**config.mk**
```make
export PLATFORM = ihp-sg13g2
export DESIGN_NAME = hazard_ctrl
export DESIGN_NICKNAME = d
export VERILOG_FILES = /design/src/rtl/hazard_ctrl_pkg.sv /design/src/rtl/hazard_ctrl_cmp.sv /design/src/rtl/hazard_ctrl.sv
export SDC_FILE = /design/constraint.sdc
export NUM_CORES = 1
export LEC_CHECK = 0
export ABC_AREA = 1
export BUFFER_PORTS_ARGS = -buffer_cell sg13g2_buf_2
export CAP_MARGIN = 20
export CORE_AREA = 20 20 83 86
export CTS_CLUSTER_DIAMETER = 40
export CTS_CLUSTER_SIZE = 5
export DETAILED_ROUTE_END_ITERATION = 7
export DIE_AREA = 0 0 103 106
export HOLD_SLACK_MARGIN = 0.15
export MAX_ROUTING_LAYER = Metal4
export PLACE_DENSITY = 0.57
export SLEW_MARGIN = 20
export SYNTH_ARGS = -nofsm -noshare
export SYNTH_HDL_FRONTEND = slang
export SYNTH_HIERARCHICAL = 1
export SYNTH_SLANG_ARGS = --single-unit
export TNS_END_PERCENT = 20
```
**constraint.sdc**
```tcl
create_clock -name clk -period 1.2 [get_ports clk]
set_input_delay 0.18 -clock clk [delete_from_list [all_inputs] [get_ports clk]]
set_output_delay 0.18 -clock clk [all_outputs]
set_load 0.01 [all_outputs]
```
**src/rtl/hazard_ctrl_pkg.sv**
```systemverilog
// ============================================================================
// Module : coreUtils (package)
// Brief  : Shared FSM state encoding and counter widths for hazard_ctrl.
// Rev    : 1.0  initial release
// ============================================================================
`default_nettype none

package coreUtils;

  typedef enum logic [1:0] {
    HZ_RUN      = 2'd0,
    HZ_LU_STALL = 2'd1,
    HZ_MEM_WAIT = 2'd2,
    HZ_ERR      = 2'd3
  } hz_state_t;

  // Wide enough for the largest legal MEM_TIMEOUT (255)
  localparam int HZ_CNT_W  = 8;
  localparam int HZ_PERF_W = 32;

endpackage

`default_nettype wire

```
**src/rtl/hazard_ctrl_cmp.sv**
```systemverilog
// ============================================================================
// Module : hazard_cmp
// Brief  : Combinational load-use hazard detector (EX load vs. ID sources).
// Rev    : 1.0  initial release
// ============================================================================
`default_nettype none

module hazard_cmp (
  input  logic [4:0] i_id_rs1,
  input  logic [4:0] i_id_rs2,
  input  logic       i_id_use_rs1,
  input  logic       i_id_use_rs2,
  input  logic [4:0] i_ex_rd,
  input  logic       i_ex_isLoad,
  input  logic       i_ex_Wreg,
  output logic       o_hazard
);

  logic w_ld_writes;
  logic w_hit_rs1;
  logic w_hit_rs2;

  // x0 is hard-wired zero, so a load targeting it can never be a producer
  assign w_ld_writes = i_ex_isLoad & i_ex_Wreg & (i_ex_rd != 5'd0);
  assign w_hit_rs1   = i_id_use_rs1 & (i_id_rs1 == i_ex_rd);
  assign w_hit_rs2   = i_id_use_rs2 & (i_id_rs2 == i_ex_rd);
  assign o_hazard    = w_ld_writes & (w_hit_rs1 | w_hit_rs2);

endmodule

`default_nettype wire

```
**src/rtl/hazard_ctrl.sv**
```systemverilog
// ============================================================================
// Module : hazard_ctrl
// Brief  : Pipeline hazard FSM: load-use stall, memory-wait freeze with
//          timeout, branch flush. Optional perf counters: HAZARD_PERF_CNT_EN.
// Rev    : 1.0  initial release
// ============================================================================
`default_nettype none

module hazard_ctrl
  import coreUtils::*;
#(
  parameter int MEM_TIMEOUT = 255
) (
  input  logic       clk,
  input  logic       rst,
  input  logic [4:0] id_rs1,
  input  logic [4:0] id_rs2,
  input  logic       id_use_rs1,
  input  logic       id_use_rs2,
  input  logic [4:0] ex_rd,
  input  logic       ex_isLoad,
  input  logic       ex_Wreg,
  input  logic       ex_branch_taken,
  input  logic       mem_req,
  input  logic       mem_ready,
  output logic       stall_if,
  output logic       stall_id,
  output logic       bubble_ex,
  output logic       flush_id,
  output logic       flush_ex,
  output logic       freeze_all,
  output logic       mem_err
`ifdef HAZARD_PERF_CNT_EN
  ,
  output logic [HZ_PERF_W-1:0] lu_stall_cnt,
  output logic [HZ_PERF_W-1:0] mem_stall_cnt,
  output logic [HZ_PERF_W-1:0] flush_cnt
`endif
);

  localparam logic [HZ_CNT_W-1:0] c_TIMEOUT = HZ_CNT_W'(MEM_TIMEOUT);

  hz_state_t             r_state;
  hz_state_t             w_state_nxt;
  logic [HZ_CNT_W-1:0]   r_wait_cnt;
  logic [HZ_CNT_W-1:0]   w_cnt_nxt;
  logic                  r_br_pend;
  logic                  w_pend_nxt;
  logic                  w_hazard;
  logic                  w_branch;
  logic                  w_unfrozen;
  logic                  w_lu_ok;
  logic                  w_stall;
  logic                  w_flush;
  logic                  w_freeze;
  logic                  w_err;

  hazard_cmp u_cmp (
    .i_id_rs1     (id_rs1),
    .i_id_rs2     (id_rs2),
    .i_id_use_rs1 (id_use_rs1),
    .i_id_use_rs2 (id_use_rs2),
    .i_ex_rd      (ex_rd),
    .i_ex_isLoad  (ex_isLoad),
    .i_ex_Wreg    (ex_Wreg),
    .o_hazard     (w_hazard)
  );

  // A branch seen while frozen is remembered and acted on once unfrozen
  assign w_branch = ex_branch_taken | r_br_pend;

  always_comb begin
    w_state_nxt = r_state;
    w_cnt_nxt   = r_wait_cnt;
    w_pend_nxt  = r_br_pend;
    w_unfrozen  = 1'b0;
    w_lu_ok     = 1'b0;
    w_stall     = 1'b0;
    w_flush     = 1'b0;
    w_freeze    = 1'b0;
    w_err       = 1'b0;

    case (r_state)
      HZ_ERR: begin
        w_freeze = 1'b1;
        w_err    = 1'b1;
      end
      HZ_MEM_WAIT: begin
        if (!mem_ready) begin
          w_freeze   = 1'b1;
          w_pend_nxt = r_br_pend | ex_branch_taken;
          w_cnt_nxt  = r_wait_cnt + 1'b1;
          if (w_cnt_nxt == c_TIMEOUT) begin
            w_state_nxt = HZ_ERR;
          end
        end else begin
          w_unfrozen = 1'b1;
          w_lu_ok    = 1'b1;
        end
      end
      default: begin
        if (mem_req && !mem_ready) begin
          w_freeze    = 1'b1;
          w_pend_nxt  = r_br_pend | ex_branch_taken;
          w_cnt_nxt   = '0;
          w_state_nxt = HZ_MEM_WAIT;
        end else begin
          w_unfrozen = 1'b1;
          // The cycle after a stall must not re-stall on the same pair
          w_lu_ok    = (r_state == HZ_RUN);
        end
      end
    endcase

    if (w_unfrozen) begin
      w_state_nxt = HZ_RUN;
      if (w_branch) begin
        w_flush    = 1'b1;
        w_pend_nxt = 1'b0;
      end else if (w_lu_ok && w_hazard) begin
        w_stall     = 1'b1;
        w_state_nxt = HZ_LU_STALL;
      end
    end
  end

  assign stall_if   = w_stall  & ~rst;
  assign stall_id   = w_stall  & ~rst;
  assign bubble_ex  = w_stall  & ~rst;
  assign flush_id   = w_flush  & ~rst;
  assign flush_ex   = w_flush  & ~rst;
  assign freeze_all = w_freeze & ~rst;
  assign mem_err    = w_err    & ~rst;

  always_ff @(posedge clk) begin
    if (rst) begin
      r_state    <= HZ_RUN;
      r_wait_cnt <= '0;
      r_br_pend  <= 1'b0;
    end else begin
      r_state    <= w_state_nxt;
      r_wait_cnt <= w_cnt_nxt;
      r_br_pend  <= w_pend_nxt;
    end
  end

`ifdef HAZARD_PERF_CNT_EN
  always_ff @(posedge clk) begin
    if (rst) begin
      lu_stall_cnt  <= '0;
      mem_stall_cnt <= '0;
      flush_cnt     <= '0;
    end else begin
      if (w_stall)  lu_stall_cnt  <= lu_stall_cnt  + 1'b1;
      if (w_freeze) mem_stall_cnt <= mem_stall_cnt + 1'b1;
      if (w_flush)  flush_cnt     <= flush_cnt     + 1'b1;
    end
  end
`endif

endmodule

`default_nettype wire

```
==> metrics.md, run 1 <==
| Metric | Value |
|---|---|
| Vias in the first global route | 802 |
| Synth cell types | 24 |
| Tightest Pin Transition | 223.1 ps |
| Final routed DRC violation total | 0 |
| Gpl congestion | 0.6539 |
| Path depth of the worst reg2reg path | 6 |
| CP max stage cell | nand2b_1 |
| Data arrival, critical path | 1000 ps |
| Worst-path fanout max | 3 |
| Status | finished, final reports clean |
| Grt ovf | 0 |
| Clock Pin Slew Worst Setup and Hold Paths | 60 ps |
| Top Usage Layer GRT | Metal2 |
| Part of the cycle the worst path needs | 98.47% |
| Port Buf Inserts | 30 |
| Die ar. | 10920 sq um |
| Placed cell area | 1785 sq um |
| Setup crit end kind | primary output |
| RSZ-0062 raised after global routing | true |
| Flop pwr share | 67.2% |
| Max clock buf depth | 2 |
| Metal2 layer usage reported by global route | 9.425% |
| Reg2Reg Setup Slack | 180 ps |
| Worst-Skew Late Latency | 160 ps |
| Maxcap violations | 0 |
| Hold violation count in the final report | 0 |
| Global-route wire length before repair | 4.485 mm |
| Max Clock Skew | 4.433 ps |
| Slew HR | 91.10% |
| Worst Setup SP | id_rs1[4] |
| Final Instance Count excl. Fillers | 160 |
| WL/cell | 18.12 um |
| Grt Metal4 use | 0% |
| Sequential Area | 538.9 sq um |
| Vias per cell | 4.888 |
| TritonCTS buffer count | 3 |
| Mean post-synth cell area | 12.48 sq um |
| Crit path top cell by count | nand3_1 |
| Via Count | 782 |
| Clock power share | 17.7% |
| Req. time, crit path | 1020 ps |
| Synth area leader | dfrbpq_1 |
| Setup WS post-layout | 18.38 ps |
| Initial core utilization | 38.37% |
| Worst R2R Start | r_wait_cnt[2] |
| Crit path cell chain | buf_16 > xor2_1 > nor2_1 > nand3_1 > a21oi_2 > nand3_1 > nand2b_1 > nor2_2 > buf_2 |
| Max Fclk | 846.3 MHz |
| Width of the die | 103 um |
| Share of layout cells above drive strength 1 | 31.87% |
| First DRT Iteration DRCs | 28 |
| Min-delay src | rst |
| Top cells by area, synth | dfrbpq_1 (37%), nand2_1 (9.0%), nor2_1 (7.0%) |
| Setup CP Type | input port to primary output |
| Synthesis-to-finish area growth | 35.09% |
| TritonCTS clock tree | done |
| Hold endpoint | r_wait_cnt[6] |
| CTS HTree Levels | 1 |
| Detailed Place HPWL | 2.400 mm |
| Pwr Density | 377.9 nW/um^2 |
| Post-Place Worst Slack | -22.02 ps |
| Setup TNS | 0 ps |
| GRT Util Overall | 5.252% |
| Root buffer cell | buf_2 |
| Lkg Pwr | 0.1233 uW |
| Clock sink count | 11 |
| Final WL | 2.899 mm |
| Most used DFF post-synth | dfrbpq_1 |
| Finished Core Util | 51.83% |
| Cell Area, Synth | 1448 sq um |
| Die height | 106 um |
| Maximum VDD drop | 2835 uV |
| Psw | 130.9 uW |
| Post-synthesis sequential area ratio | 37.22% |
| Placed Cells | 155 |
| Critical Path Max Stage Delay | 120 ps |
| Switching Share | 17.72% |
| Rows | 16 |
| Final Slew Violations | 0 |
| Reg2reg end | r_wait_cnt[7] |
| Comb pwr share | 15.2% |
| Tap cells | 0 |
| Yosys warning count | 4 |
| Fin nets | 185 |
| I/O pin cnt | 31 |
| Drt pass-1 iters | 4 |
| Filler instances | 226 |
| Core Box Area | 3774 sq um |
| Final setup fails | 0 |
| Cell with the most instances after synthesis | nand2_1 |
| Final instance area | 1956 sq um |
| Min-delay worst type | input port to flip-flop |
| Yosys top cell area share | 37.22% |
| Initial antenna violation count | 0 |
| GRT Metal3 Usage | 6.024% |
| Final ANT Viol Nets | 0 |
| Crit path launch type | input port |
| Max-fanout violation count | 0 |
| Synth cell count leaders | nand2_1 (18), nor2_1 (14), dfrbpq_1 (11), inv_1 (11), nand3_1 (10) |
| Min Tclk post-route | 1182 ps |
| Area of the multi-input gates | 794.7 sq um |
| ANT cells | 0 |
| Maximum number of pins on one net before global-route repair | 9 |
| Synth Register Bits | 11 |
| Mapped Cells | 116 |
| Hold depth | 2 |
| Int Pwr | 608.0 uW |
-- critical path: cells and delay by family --
kind            cells  cell delay [ps]
buf+inv             2              160
simple gates        5              470
compound gates      1               90
xor+xnor            1              100
-- per-stage QoR --
step | total power [uW] | hold WS (ps)
2_1_floorplan | 555.0 | 288.1
3_3_place_gp | 597.3 | 311.3
3_5_place_dp | 597.6 | 316.3
4_1_cts | 723.7 | 186.4
5_1_grt | 764.9 | 187.5
6_report | 739.1 | 188.8
-- cell type report --
type,count,share of cell area [%]
multi-input combinational,84,40.63
sequential,11,27.55
timing repair buffer,34,20.96
inverter,16,5.102
tie,11,4.082
clock buffer,3,1.391
clock inverter,1,0.2783
-- power by group through the flow --
| stage | combinational [uW] | clock (uW) | sequential (uW) |
|---|---|---|---|
| CTS | 91.5 | 136 | 496 |
| global route | 124 | 146 | 495 |
| floorplan | 48.5 | 0 | 506 |
| finish | 112 | 131 | 497 |
| global placement | 90.6 | 0 | 507 |
| detailed placement | 91.0 | 0 | 507 |
-- logic make-up after synthesis --
kind of cell	count (synthesis)	share of synthesized area, %
AND/OR/NAND/NOR	63	37.22
flip-flops	11	37.22
AO/OA/AOI/OAI	14	9.148
XOR/XNOR	7	7.018
buffers and inverters	20	8.897
other	1	0.5013
-- placed cells by master (no fill, tap or decap) --
cell,instances
nor3_2,1
inv_1,12
a21oi_2,1
xnor2_1,3
nand3_1,10
buf_2,27
inv_2,4
buf_1,4
nor4_1,2
inv_4,1
xor2_1,4
tiehi,11
nand4_1,1
buf_16,1
nand3b_1,1
nand2b_1,1
nor2_1,11
o21ai_1,8
nand2_1,15
nor3_1,7
nor2b_1,2
nor2_2,7
a21oi_1,5
nand2_2,4
and2_1,1
buf_8,5
dfrbpq_1,11
-- state kept, by name, summed over array words and instances, names as in the netlist --
name        cells
r_br_pend       1
r_wait_cnt      8
r_state         2
-- worst max-delay path by stage --
stage	to	slack, ps	depth (start not counted)
6_report	bubble_ex	20	9
5_1_grt	bubble_ex	-110	9
2_1_floorplan	stall_id	100	9
3_3_place_gp	stall_if	-10	9
3_5_place_dp	bubble_ex	-20	9
4_1_cts	bubble_ex	7	10
-- per-layer routing --
layer,part of all wire (%),wire length (um),up-vias
Metal1,-,-,455
Metal2,57,1657,327
Metal3,43,1241,0
Metal4,0,0,0
Metal5,0,0,-
-- repair_timing --
item | 4_1_cts | 5_1_grt
setup buffers | 0 | 1
endpoints found under the setup margin | 3 | 3
gates resized for setup | 1 | 12
pin swaps | 0 | 13
hold buffers | 0 | 0
Note: power is estimated with default switching activity, not from simulation.
==> run 2, diff against run 1 <==
--- a/config.mk
+++ b/config.mk
@@ -15,7 +15,8 @@
 export DIE_AREA = 0 0 103 106
 export HOLD_SLACK_MARGIN = 0.15
 export MAX_ROUTING_LAYER = Metal4
-export PLACE_DENSITY = 0.57
+export PLACE_DENSITY = 0.6
+export RECOVER_POWER = 100
 export SLEW_MARGIN = 20
 export SYNTH_ARGS = -nofsm -noshare
 export SYNTH_HDL_FRONTEND = slang
==> constraint.sdc (replaced) <==
create_clock -name clk -period 1 [get_ports clk]
set_input_delay 0.15 -clock clk [delete_from_list [all_inputs] [get_ports clk]]
set_output_delay 0.15 -clock clk [all_outputs]
set_load 0.01 [all_outputs]
==> run 2 against run 1 <==
  * The run now ends with negative setup slack unresolved
  * Flip-flop and latch count is the same
  * Register-to-register slack lost 180 ps
  * Core utilization grew 3.8 points
  * Largest power group unchanged
  * Sequential share of layout area shrank 1.7 points
  * Combinational power grew 34%
  * Critical path depth grew 2
  * Via count grew 10%
  * Worst setup slack lost 120 ps
==> metrics.md, run 2 (synthesized netlist as in run 1, its figures left out) <==
| Metric | Value |
|---|---|
| Status | finished, violations left |
| Violated checks | negative setup slack |
| Die ar. | 10920 sq um (unchanged) |
| Final Slew Violations | 0 (unchanged) |
| CP top delay family | simple AND/OR/NAND/NOR gates |
| Path depth of the worst reg2reg path | 6 (unchanged) |
| I/O pin cnt | 31 (unchanged) |
| Grt ovf | 0 (unchanged) |
| Max Clock Skew | 1.529 ps (-2.905 ps) |
| CTS HTree Levels | 1 (unchanged) |
| Worst Setup EP | stall_if |
| CP max stage cell | nand2b_2 |
| RSZ-0062 raised after global routing | true |
| Max FFs per register | 8 (unchanged) |
| Initial core utilization | 38.37% (unchanged) |
| Final WL | 3.229 mm (+11%) |
| Part of the cycle the worst path needs | 110.4% |
| Stages on worst setup path | 11 (+2) |
| Max Fclk | 905.9 MHz |
| Die height | 106 um (unchanged) |
| Rows | 16 (unchanged) |
| Maximum number of pins on one net before global-route repair | 7 (-2) |
| Final instance area | 2099 sq um (+7.3%) |
| Initial antenna violation count | 0 (unchanged) |
| Vias per cell | 4.948 (+1.2%) |
| Reg2Reg Setup Slack | 0 ps (-180 ps) |
| Setup CP Type | input port to primary output |
| Min-delay worst type | input port to flip-flop |
| Most flop-heavy register | r_wait_cnt |
| Worst Setup SP | id_rs1[1] |
| Slew HR | 91.15% (about the same) |
| First DRT Iteration DRCs | 56 (+100%) |
| Data arrival, critical path | 950 ps (-50 ps) |
| Via Count | 861 (+10%) |
| Sequential Area | 542.5 sq um (+0.67%) |
| Crit path cell chain | buf_2 > inv_1 > nand2_1 > nand2_2 > nor2_2 > nand3_1 > a21oi_2 > nand3_1 > nand2b_2 > nor2_2 > buf_2 |
| Tap cells | 0 (unchanged) |
| TritonCTS buffer count | 3 (unchanged) |
| Final ANT Viol Nets | 0 (unchanged) |
| Lkg Pwr | 0.1140 uW (-7.6%) |
| Worst R2R Start | r_state[1] |
| Min Tclk post-route | 1104 ps |
| Tightest Pin Transition | 221.9 ps (-1.243 ps) |
| Placed cell area | 1876 sq um (+5.1%) |
| Worst-Skew Late Latency | 170 ps (about the same) |
| Filler instances | 232 (+2.7%) |
| Top Registers | r_wait_cnt (8), r_state (2), r_br_pend (1) |
| Final setup fails | 6 (+6) |
| Worst-path fanout max | 3 (unchanged) |
| Share of layout cells above drive strength 1 | 31.03% (-0.84 points) |
| Final hold slack | 234.5 ps (+45.64 ps) |
| Vias in the first global route | 875 (+9.1%) |
| WL/cell | 18.56 um (+2.4%) |
| Port Buf Inserts | 30 (unchanged) |
| Max-fanout violation count | 0 (unchanged) |
| Max clock buf depth | 2 (unchanged) |
| Global-route wire length before repair | 5.162 mm (+15%) |
| Setup TNS | -464.8 ps (-464.8 ps) |
| Clock sink count | 11 (unchanged) |
| Commonest cells after routing, fill and taps aside | buf_2 (25), buf_1 (18), nand2_1 (14) |
| TritonCTS clock tree | done |
| Setup crit end kind | primary output |
| Core Box Area | 3774 sq um (unchanged) |
| Drt pass-1 iters | 4 (unchanged) |
| Req. time, crit path | 850 ps (-170 ps) |
| Final routed DRC violation total | 0 (unchanged) |
| Critical Path Max Stage Delay | 130 ps (about the same) |
| Setup WS post-layout | -103.9 ps (-122.2 ps) |
| Maxcap violations | 0 (unchanged) |
| Reg2reg end | r_wait_cnt[3] |
| Area of the multi-input gates | 811.0 sq um (+2.1%) |
| Detailed Place HPWL | 2.679 mm (+12%) |
| Pwr Density | 434.4 nW/um^2 (+15%) |
| Clock Pin Slew Worst Setup and Hold Paths | 70 ps (about the same) |
| Crit path buf inv count | 3 (+1) |
| Hold violation count in the final report | 0 (unchanged) |
| Root buffer cell | buf_2 |
| Crit path launch type | input port |
| Gpl congestion | 0.7094 (+8.5%) |
| GRT Util Overall | 5.969% (+0.72 points) |
| Width of the die | 103 um (unchanged) |
| Fin nets | 199 (+7.6%) |
| ANT cells | 0 (unchanged) |
| Synthesis-to-finish area growth | 44.99% |
| Maximum VDD drop | 1818 uV (-36%) |
| Most common cell after layout, fill and taps aside | buf_2 |
[run 2: cell types whose count changed in the layout (fill, tap and decap cells not counted)]
cell / previous run / this run
nand2_2: 4 / 5
dlygate4sd3_1: 0 / 1
buf_8: 5 / 6
nand2_1: 15 / 14
nor2_1: 11 / 13
nand2b_2: 0 / 1
buf_2: 27 / 25
nand2b_1: 1 / 0
buf_1: 4 / 18
nor2_2: 7 / 5
nor3_2: 1 / 3
dfrbpq_2: 0 / 2
dfrbpq_1: 11 / 9
nor3_1: 7 / 5
[run 2: report_power, final]
| part | switching [uW] | internal [uW] |
|---|---|---|
| sequential | 2.17 | 594 |
| clock | 102 | 63.3 |
| combinational | 66.8 | 83.6 |
| total | 171 | 741 |
[run 2: area by class of cell]
cell class	instances	share of cell area (%)
Multi-Input combinational cell	84	38.63
Sequential cell	11	25.84
Timing Repair Buffer	48	25.41
Inverter	16	4.754
Tie cell	11	3.803
Clock buffer	3	1.296
Clock inverter	1	0.2593
[run 2: per-stage QoR]
step           utilization, %  power [uW]  cells  worst slack, ps
6_report                55.63       912.0    174           -103.9
5_1_grt                 55.63       943.7    174           -174.8
4_1_cts                 53.89       909.1    173           -126.9
3_5_place_dp            49.71       727.8    167           -156.6
3_3_place_gp            49.71       724.7    167           -116.0
2_1_floorplan               -       666.2    126            7.497
[run 2: worst min path at each step]
stage / from / to / slack, ps / cells past startpoint
floorplan: r_br_pend / r_br_pend / 290 / 2
global placement: r_br_pend / r_br_pend / 300 / 2
detailed placement: r_br_pend / r_br_pend / 300 / 2
CTS: rst / r_wait_cnt[4] / 230 / 3
global route: rst / r_wait_cnt[4] / 240 / 3
finish: rst / r_wait_cnt[4] / 230 / 3
[run 2: worst reg2reg max path: stages (launching register included)]
cell and delay, ps:
dfrbpq_1 220, nor3_1 150, nor2_1 120, nor2_1 120, nand3_1 110, buf_1 100, a21oi_1 70
[run 2: per-layer routing]
metal | up-vias | track usage (%) | wire (um)
Metal4 | 0 | 0 | 70
Metal2 | 364 | 11.17 | 1746
Metal5 | - | - | 0
Metal3 | 13 | 6.517 | 1413
Metal1 | 484 | - | -
[run 2: timing repair]
action / 4_1_cts / 5_1_grt
hold buffers: 1 / 0
setup buffers: 1 / 1
gates resized for setup: 11 / 10
pin swaps: 14 / 6
setup endpoints to repair: 5 / 11
endpoints found under the hold margin: 2 / 0
